### src/rtl/mem_port_arbiter.sv
// Shares one data memory between instruction fetch and the MEM-stage load/store
// port. One grant per cycle; data wins contention unless fetch has been starved
// for STARVE_LIMIT consecutive cycles. Read responses are steered back to the
// right requester by a tag pipeline matching the fixed memory latency.
module mem_port_arbiter #(
  parameter int ADDR_W       = 32,
  parameter int DATA_W       = 32,
  parameter int MEM_LATENCY  = 1,
  parameter int STARVE_LIMIT = 3
) (
  input  logic              clk,
  input  logic              rst,
  input  logic              i_req,
  input  logic [ADDR_W-1:0] i_addr,
  output logic              i_gnt,
  output logic              i_stall,
  output logic              i_rvalid,
  output logic [DATA_W-1:0] i_rdata,
  input  logic              d_req,
  input  logic              d_we,
  input  logic [ADDR_W-1:0] d_addr,
  input  logic [DATA_W-1:0] d_wdata,
  output logic              d_gnt,
  output logic              d_stall,
  output logic              d_rvalid,
  output logic [DATA_W-1:0] d_rdata,
  output logic [ADDR_W-1:0] mem_addr,
  output logic              mem_we,
  output logic [DATA_W-1:0] mem_wdata,
  input  logic [DATA_W-1:0] mem_rdata,
  output logic [15:0]       conflict_cnt
);

  localparam logic [3:0] LIMIT = 4'(STARVE_LIMIT);

  logic [3:0]             starve_cnt;
  logic                   starved;
  logic                   rd_gnt;
  logic [MEM_LATENCY-1:0] vld_pipe;
  logic [MEM_LATENCY-1:0] src_pipe;
  logic                   rsp_vld;
  logic                   rsp_src;
  logic [DATA_W-1:0]      i_rdata_q;
  logic [DATA_W-1:0]      d_rdata_q;

  // Grant logic: data has priority unless fetch has hit the starvation limit.
  assign starved = (starve_cnt == LIMIT);
  assign i_gnt   = i_req & (~d_req | starved);
  assign d_gnt   = d_req & ~i_gnt;
  assign i_stall = i_req & ~i_gnt;
  assign d_stall = d_req & ~d_gnt;
  assign rd_gnt  = i_gnt | (d_gnt & ~d_we);

  // Memory port mux: idle cycles drive all zeros; fetch never writes.
  always_comb begin
    mem_addr  = '0;
    mem_we    = 1'b0;
    mem_wdata = '0;
    if (i_gnt) begin
      mem_addr = i_addr;
    end else if (d_gnt) begin
      mem_addr  = d_addr;
      mem_we    = d_we;
      mem_wdata = d_wdata;
    end
  end

  // Starvation counter: counts consecutive denied fetch cycles, saturating.
  always_ff @(posedge clk or negedge rst) begin
    if (!rst)                 starve_cnt <= '0;
    else if (!i_req || i_gnt) starve_cnt <= '0;
    else if (!starved)        starve_cnt <= starve_cnt + 4'd1;
  end

  // Contention counter for perf debug; sticks at all-ones.
  always_ff @(posedge clk or negedge rst) begin
    if (!rst)                                        conflict_cnt <= '0;
    else if (i_req && d_req && conflict_cnt != 16'hFFFF) conflict_cnt <= conflict_cnt + 16'd1;
  end

  // Response tag pipeline {valid, src}; shifts every cycle, src 1 = data port.
  always_ff @(posedge clk or negedge rst) begin
    if (!rst) begin
      vld_pipe <= '0;
      src_pipe <= '0;
    end else begin
      vld_pipe[0] <= rd_gnt;
      src_pipe[0] <= d_gnt;
      for (int k = 1; k < MEM_LATENCY; k++) begin
        vld_pipe[k] <= vld_pipe[k-1];
        src_pipe[k] <= src_pipe[k-1];
      end
    end
  end

  assign rsp_vld  = vld_pipe[MEM_LATENCY-1];
  assign rsp_src  = src_pipe[MEM_LATENCY-1];
  assign i_rvalid = rsp_vld & ~rsp_src;
  assign d_rvalid = rsp_vld & rsp_src;

  // Read data passes straight through on a response and otherwise holds the
  // last value delivered to that port.
  always_ff @(posedge clk or negedge rst) begin
    if (!rst) begin
      i_rdata_q <= '0;
      d_rdata_q <= '0;
    end else begin
      if (i_rvalid) i_rdata_q <= mem_rdata;
      if (d_rvalid) d_rdata_q <= mem_rdata;
    end
  end

  assign i_rdata = i_rvalid ? mem_rdata : i_rdata_q;
  assign d_rdata = d_rvalid ? mem_rdata : d_rdata_q;

endmodule

### config.mk
export PLATFORM = asap7
export DESIGN_NAME = mem_port_arbiter
export DESIGN_NICKNAME = d
export VERILOG_FILES = /design/src/rtl/mem_port_arbiter.sv
export SDC_FILE = /design/constraint.sdc
export NUM_CORES = 1
export LEC_CHECK = 0
export BUFFER_PORTS_ARGS = -buffer_cell BUFx2_ASAP7_75t_R
export CAP_MARGIN = 20
export CORE_MARGIN = 1
export CORE_UTILIZATION = 50
export CORNER = BC
export DETAILED_ROUTE_END_ITERATION = 6
export GPL_ROUTABILITY_DRIVEN = 0
export GPL_TIMING_DRIVEN = 0
export PLACE_DENSITY = 0.9
export SETUP_SLACK_MARGIN = 10.0
export SYNTH_ARGS = -nofsm -noshare
export SYNTH_HDL_FRONTEND = slang
export SYNTH_SLANG_ARGS = --single-unit
### constraint.sdc
# times in ps, capacitances in fF
create_clock -name clk -period 310 [get_ports clk]
set_input_delay 15.5 -clock clk [delete_from_list [all_inputs] [get_ports clk]]
set_output_delay 15.5 -clock clk [all_outputs]
set_load 0.5 [all_outputs]
# Word level (Yosys, flattened, before mapping)
# Index checks and enable logic that the tools add are counted.
classes:
  addsub: 2
  eq_ne: 3
  n_mux: 10
  n_bitwise: 14
  reduce_logical: 4
op_table:
  columns: ["operator", "n"]
  rows:
  - ["32-bit two-way mux", 6]
  - ["16-bit by 1-bit adder with 16-bit output (second input constant)", 1]
  - ["16-bit != test (second input constant)", 1]
  - ["4-bit two-way mux", 2]
  - ["1-bit bitwise AND", 7]
  - ["1-bit inverter", 5]
  - ["4-bit by 1-bit adder with 4-bit output (second input constant)", 1]
  - ["4-bit by 2-bit == test with 1-bit output (second input constant)", 1]
  - ["1-bit logical AND", 2]
  - ["1-bit two-way mux", 2]
  - ["2-bit by 1-bit != test with 1-bit output (second input constant)", 1]
  - ["1-bit OR", 2]
  - ["1-bit zero test", 1]
  - ["1-bit logical OR", 1]
totals:
  ff_bits: 86
  in_bits: 133
  out_inout_bits: 151
  wordCells: 39

# Longest topological paths before layout
# Gate-level depths: netlist of run 1.
depth:
  depth_word: 7
  ltp_mapped: 7
  depth_no_buf: 5

# Worst setup path before layout of run 1
# Ideal clock, no wire load.
synth_path:
  kind: "reg2reg"
  startpoint: "register conflict_cnt[0]"
  endpoint: "register conflict_cnt[13]"
  setup_time_ps: 15.2
  arrival_time_ps: 187.0
  path_slack_ps: 107.8
  stages_incl_launch_ff: 6
  period_less_slack_ps: 202.2
  path_cell_list: "DFFASRHQNx1 OR4x2 OR5x1 BUFx3 OR4x1 XNOR2x1"
synth_between:
  elab_chain_cells: 2
  elab_cells_between_ends: 3
  cone_classes: "add/sub: 1; eq/ne: 1; reduce/logical: 1"
synth_rtl:
  columns: ["item", "line_no", "source"]
  rows:
  - ["start, declared", "31", "output logic [15:0] conflict_cnt"]
  - ["start signal, assigned", "78", "else if (i_req && d_req && conflict_cnt != 16'hFFFF) conflict_cnt <= conflict_cnt + 16'd1;"]
  - ["parallel branches: the longest is 2 deep, another holds 16-bit by 1-bit adder with 16-bit output", null, null]
# Parallel ways; which one is timed is not known.
# A chain may end at the register's enable or synchronous reset.

# Worst setup path in the final report of run 1
layout_path:
  startpoint: "register starve_cnt[0]"
  endpoint: "output mem_addr[15]"
layout_between:
  elab_chain_cells: 7
layout_rtl:
  columns: ["item", "line_no", "source"]
  rows:
  - ["start, declared", "36", "logic [3:0] starve_cnt;"]
  - ["start signal, assigned", "72", "else if (!starved) starve_cnt <= starve_cnt + 4'd1;"]
  - ["4-bit by 2-bit == test with 1-bit output *", "47", "assign starved = (starve_cnt == LIMIT);"]
  - ["1-bit OR *", "48", "assign i_gnt = i_req & (~d_req | starved);"]
  - ["1-bit bitwise AND *", "48", null]
  - ["1-bit inverter", "49", "assign d_gnt = d_req & ~i_gnt;"]
  - ["1-bit bitwise AND", "49", null]
  - ["32-bit two-way mux", "61", "end else if (d_gnt) begin"]
  - ["32-bit two-way mux *", "59", "if (i_gnt) begin"]
  - ["end, declared", "27", "output logic [ADDR_W-1:0] mem_addr,"]
# Mark *: on every way between the ends. The rest lies on a longest branch, timed or not.

==> results.tsv, run 1 <==
stage	metric	value	unit
floorplan	core footprint	129	um^2
logic_synthesis	Avg Cell Area, Syn	0.146	um^2
cts	Root Driver	BUFx4	
cts	htree depth	3	
detailed_routing	WL final	2040	um
cts	CTS tree	done	
worst_setup_path	Crit path max-delay family	buffers and inverters	
sta	FMAX	3470	MHz
floorplan	# rows	42	
logic_synthesis	share of the synthesized area in the top cell type	0.499	
global_routing	GR Util M2	0.254	
sta	Hold Slack	3.90	ps
cts	post-cts sizing count	0	
cells_and_area	Layout Cells excl Fill	987	
global_routing	Overall Global Routing Usage	0.138	
place	Detailed Place HPWL	1610	um
detailed_routing	wl on M2	539	um
sta	slew margin rel.	0.844	
worst_setup_path	WP data arrival	273	ps
logic_synthesis	most frequent cell after synthesis	DFFASRHQNx1	
sta	Fin. Hold Viols	0	
power_and_ir_drop	Leakage	0.0515	uW
floorplan	Initial Util	0.505	
place	Setup Slack @ Placement	77.7	ps
cts	worst-skew pair later-pin latency	49	ps
global_routing	total gr overflow	0	
global_routing	vias in the first global route	6249	
worst_setup_path	Req. time, crit path	295	ps
cells_and_area	fraction of layout cells with a size suffix above 1	0.588	
global_routing	GR Layer Usage M4	0.0770	
logic_synthesis	YS warnings	1	
worst_setup_path	slowest stage delay, CP	57	ps
cts	Clock Sinks	86	
sta	clk_skew	3.94	ps
sta	Slew @ Worst Pin	50.0	ps
floorplan	Die Wd	13.4	um
global_routing	largest net degree at the start of global routing	41	
place	Port-buffer cells	282	
run	# Max-Cap Violations	0	
global_routing	GR peak layer	M3	
cells_and_area	multi-input logic area	28.8	um^2
worst_setup_path	Crit path depth	7	
cts	CTS Buffer Depth	2	
worst_setup_path	Buffers & Inverters on Critical Path	4	
floorplan	die footprint	180	um^2
worst_setup_path	Setup CP Type	flip-flop to primary output	
detailed_routing	DRT iter0 DRCs	108	
sta	PnR worst setup slack	21.9	ps
sta	final number of max-transition violations	0	
worst_setup_path	crit-path cells	OR4x1, AO21x1, BUFx3, INVx1, BUFx2, AO21x1, BUFx2	
cells_and_area	register area	32.6	um^2
worst_setup_path	crit path capture type	primary output	
logic_synthesis	dominant synthesized flop cell	DFFASRHQNx1	
detailed_routing	DRT antenna net count	0	
global_routing	grt M3 use	0.287	
sta	Setup Viol. Count Final	0	
detailed_routing	M4 wire len	351	um
logic_synthesis	Syn Inst Count	446	
cts	Post-CTS Setup Bufs	0	
detailed_routing	DR pass1 iterations	4	
floorplan	Die Height	13.4	um
logic_synthesis	Synth async-reset ratio	1.00	
power_and_ir_drop	Pwr per Cell Area	13200	nW/um^2
logic_synthesis	most common library cells after synthesis	DFFASRHQNx1, OA21x2, NAND2x1	
logic_synthesis	synth unique cells	23	
status	status	completed	
cts	Hold Buf Count CTS	71	
cells_and_area	Area Overhead vs Synth	53.0	%
detailed_routing	M3 WL	1010	um
place	DP Cell Count	899	
cells_and_area	fillers	528	
logic_synthesis	synth top area cells	DFFASRHQNx1, OA21x2, NAND2x1, OA211x2, AND3x1	
sta	Fin Setup TNS	0	ps
cells_and_area	final layout net count	1031	
cells_and_area	Ant. Diodes	0	
cts	register clock-pin slew on the reported worst setup and hold paths	20	ps
detailed_routing	WL per Instance	2.07	um
logic_synthesis	Synth Register Bits	86	
floorplan	# IOs	284	
logic_synthesis	Post-Syn Area	65.3	um^2
min_path	WHS Path Cells	4	
power_and_ir_drop	VDD IR max	5620	uV
sta	ratio of final minimum period to clock period	0.929	
detailed_routing	# DRC	0	
logic_synthesis	area leader, netlist	DFFASRHQNx1	
detailed_routing	total number of vias	6459	
worst_setup_path	crit path max fanout	10	
logic_synthesis	sequential share of the synthesized area	0.499	
min_path	worst hold path class	primary input to flip-flop	
worst_setup_path	Critical-path top delay cell	DFFASRHQNx1	
sta	crit path time final	288	ps
worst_setup_path	cells on worst reg2reg path	5	
sta	RSZ-0062 raised after global routing	no	
worst_setup_path	crit path launch type	flip-flop	
detailed_routing	vias per std cell	6.54	
global_routing	global-route wire length before repair	3160	um
cts	CTS Buf Count	9	
-- final cells by class --
class                      count  area share
tap                           84      0.0245
sequential                    86       0.326
timing repair buffer         356       0.265
clock inverter                 5     0.00715
inverter                      26      0.0114
clock buffer                  11      0.0127
buffer                        37      0.0274
multi-input combinational    296       0.288
tie                           86      0.0377
-- kinds of logic after synthesis --
| group | share of synthesized area |
|---|---|
| buf+inv | 0.0594 |
| simple gates | 0.193 |
| flops | 0.499 |
| other cells | 0.000670 |
| compound gates | 0.233 |
| xor+xnor | 0.0150 |
-- metal layers --
metal	up-vias	share of wire
M1	2340	-
M2	3286	0.26
M3	680	0.49
M4	153	0.17
M5	0	0.069
M6	0	0
M7	-	0
-- path summary, 6_finish.rpt --
kind,from,endpoint,slack (ps)
setup / recovery,starve_cnt[0],mem_addr[15],22
hold / removal,i_req,starve_cnt[0],4
setup reg to reg,conflict_cnt[0],conflict_cnt[13],93
hold reg to reg,conflict_cnt[15],conflict_cnt[15],44
max in group asynchronous,rst,starve_cnt[2],245
min in group asynchronous,rst,d_rdata_q[11],10
-- cells in the final DEF (no fill, tap or decap), drive strengths merged --
| master | n |
|---|---|
| BUF | 404 |
| NOR2 | 12 |
| AND3 | 35 |
| OR3 | 7 |
| CKINVDC | 1 |
| OR2 | 4 |
| INV | 30 |
| DFFASRHQN | 86 |
| OA21 | 72 |
| OAI21 | 3 |
| XNOR2 | 5 |
| AOI21 | 2 |
| OA211 | 35 |
| AO32 | 1 |
| TIEHI | 86 |
| NAND2 | 70 |
| XOR2 | 1 |
| OR4 | 8 |
| AND2 | 5 |
| OR5 | 1 |
| AO21 | 35 |
-- worst reg2reg max path, stage delays in order (launching register included) --
cell and delay [ps]:
DFFASRHQNx1 58, OR4x2 45, OR5x1 35, BUFx3 20, OR4x1 35, XNOR2x1 11
-- where the power goes --
| part | internal, uW | switching [uW] |
|---|---|---|
| registers | 487 | 62.0 |
| clock network | 112 | 154 |
| logic | 293 | 207 |
| total | 892 | 423 |
-- per-stage QoR --
step	util	total power (uW)	cell area (um^2)
after floorplan	-	827	69.0
after global placement	0.712	1020	92.0
after detailed placement	0.717	1040	92.6
after CTS	0.772	1310	99.8
after global routing	0.773	1350	99.9
final	0.773	1310	99.9
-- sequential cells by signal, indices dropped and copies added (netlist names) --
register / cells
conflict_cnt: 16
rsp_src: 1
starve_cnt: 4
rsp_vld: 1
d_rdata_q: 32
i_rdata_q: 32
(Power assumes the default switching activity.)
==> run 2: changes to the inputs <==
- PLACE_DENSITY: 0.9 -> 0.95
==> results.tsv, run 2 (same netlist as run 1, synthesis figures left out) <==
stage	metric	value	unit
worst_setup_path	crit path from	starve_cnt[0]	
power_and_ir_drop	VDD IR max	5530	uV
detailed_routing	DRT iter0 DRCs	83	
cells_and_area	most frequent cells in the layout	BUFx2, DFFASRHQNx1, TIEHIx1	
global_routing	GR peak layer	M3	
global_routing	global-route wire length before repair	3100	um
worst_setup_path	crit path launch type	flip-flop	
cts	CTS Buf Count	9	
sta	ratio of final minimum period to clock period	0.932	
floorplan	Die Wd	13.4	um
cts	htree depth	3	
sta	clk_skew	3.47	ps
sta	final number of max-transition violations	0	
sta	slew margin rel.	0.712	
worst_setup_path	crit path max fanout	10	
min_path	hold_sp	i_req	
worst_setup_path	Req. time, crit path	295	ps
global_routing	GR Util M2	0.245	
cells_and_area	Area Overhead vs Synth	52.6	%
cells_and_area	biggest regs	d_rdata_q x32, i_rdata_q x32, conflict_cnt x16	
detailed_routing	total number of vias	6419	
cts	CTS Buffer Depth	2	
worst_setup_path	WP data arrival	274	ps
sta	Hold Slack	2.97	ps
place	Detailed Place HPWL	1570	um
run	# Max-Cap Violations	0	
global_routing	largest net degree at the start of global routing	31	
sta	RSZ-0062 raised after global routing	no	
status	status	completed	
global_routing	vias in the first global route	6065	
floorplan	core footprint	129	um^2
place	Port-buffer cells	282	
floorplan	die footprint	180	um^2
cells_and_area	fraction of layout cells with a size suffix above 1	0.588	
cts	Clock Sinks	86	
cells_and_area	Ant. Diodes	0	
sta	FMAX	3460	MHz
worst_setup_path	reg2reg setup slack	91	ps
sta	crit path time final	289	ps
power_and_ir_drop	Pwr Total	1300	uW
detailed_routing	WL per Instance	2.07	um
cts	CTS tree	done	
detailed_routing	# DRC	0	
floorplan	# IOs	284	
detailed_routing	vias per std cell	6.51	
sta	Fin Setup TNS	0	ps
cts	worst-skew pair later-pin latency	49	ps
floorplan	Die Height	13.4	um
sta	Fin. Hold Viols	0	
power_and_ir_drop	Pwr per Cell Area	13000	nW/um^2
power_and_ir_drop	Leakage	0.0513	uW
floorplan	# rows	42	
min_path	worst hold path class	primary input to flip-flop	
worst_setup_path	Reg-to-Reg Start	conflict_cnt[1]	
global_routing	total gr overflow	0	
sta	Slew @ Worst Pin	92.2	ps
place	DP Area	92.6	um^2
detailed_routing	DRT antenna net count	0	
cells_and_area	Final Cell Area	99.6	um^2
worst_setup_path	Setup CP Type	flip-flop to primary output	
sta	Setup Viol. Count Final	0	
global_routing	Overall Global Routing Usage	0.137	
global_routing	GR Layer Usage M4	0.0885	
floorplan	Initial Util	0.505	
cells_and_area	commonest non-fill, non-tap cell in the layout	BUFx2	
worst_setup_path	crit path capture type	primary output	
cts	register clock-pin slew on the reported worst setup and hold paths	22	ps
detailed_routing	WL final	2040	um
cells_and_area	final layout net count	1030	
global_routing	grt M3 use	0.294	
detailed_routing	DR pass1 iterations	4	
cts	Root Driver	BUFx4	
[run 2: cell types whose count changed in the layout (fill, tap and decap cells not counted), sizes merged]
cell  delta
BUF      -3
INV      +2
[run 2: area by class of cell]
class | count | area, um^2
inverter | 26 | 1.14
tap | 84 | 2.45
timing repair buffer | 355 | 26.4
tie | 86 | 3.76
sequential | 86 | 32.6
fill | 562 | 29.6
buffer | 37 | 2.74
clock inverter | 7 | 0.904
clock buffer | 9 | 0.919
multi-input combinational | 296 | 28.8
[run 2: timing repair]
| action | CTS | global route |
|---|---|---|
| gates resized for setup | 0 | 0 |
| hold buffers | 71 | 0 |
| setup endpoints to repair | 0 | 0 |
| endpoints found under the hold margin | 96 | 0 |
| setup buffers | 0 | 0 |
[run 2: stage by stage]
step | utilization | instances | worst slack, ps
after floorplan | - | 531 | 108
after global placement | 0.712 | 897 | 78.3
after detailed placement | 0.717 | 899 | 78.1
after CTS | 0.771 | 986 | 22.3
after global routing | 0.771 | 986 | 11.0
final | 0.771 | 986 | 21.0
[run 2: critical path: stages, from the launching register on]
cell,delay (ps)
DFFASRHQNx1,57
OR4x1,46
AO21x1,21
BUFx3,17
INVx1,19
BUFx2,28
AO21x1,19
BUFx2,14
[run 2: power by group]
group	total, uW	internal, uW	switching [uW]
sequential	548	487	61.3
combinational	499	293	206
clock	249	87.8	162
total	1300	868	429
[run 2: path summary, 6_finish.rpt]
path                                          to  depth (start not counted)
min in group asynchronous           d_rdata_q[9]                          4
max in group asynchronous          i_rdata_q[18]                          4
worst min register to register  conflict_cnt[15]                          1
worst max-delay path                 mem_addr[6]                          7
worst max register to register  conflict_cnt[13]                          5
worst min-delay path               starve_cnt[0]                          4
[run 2: per-layer routing]
| layer | wire (um) | up-vias |
|---|---|---|
| M1 | - | 2338 |
| M2 | 528 | 3209 |
| M3 | 1010 | 712 |
| M4 | 382 | 158 |
| M5 | 116 | 2 |
| M6 | 0 | 0 |
| M7 | 0 | - |
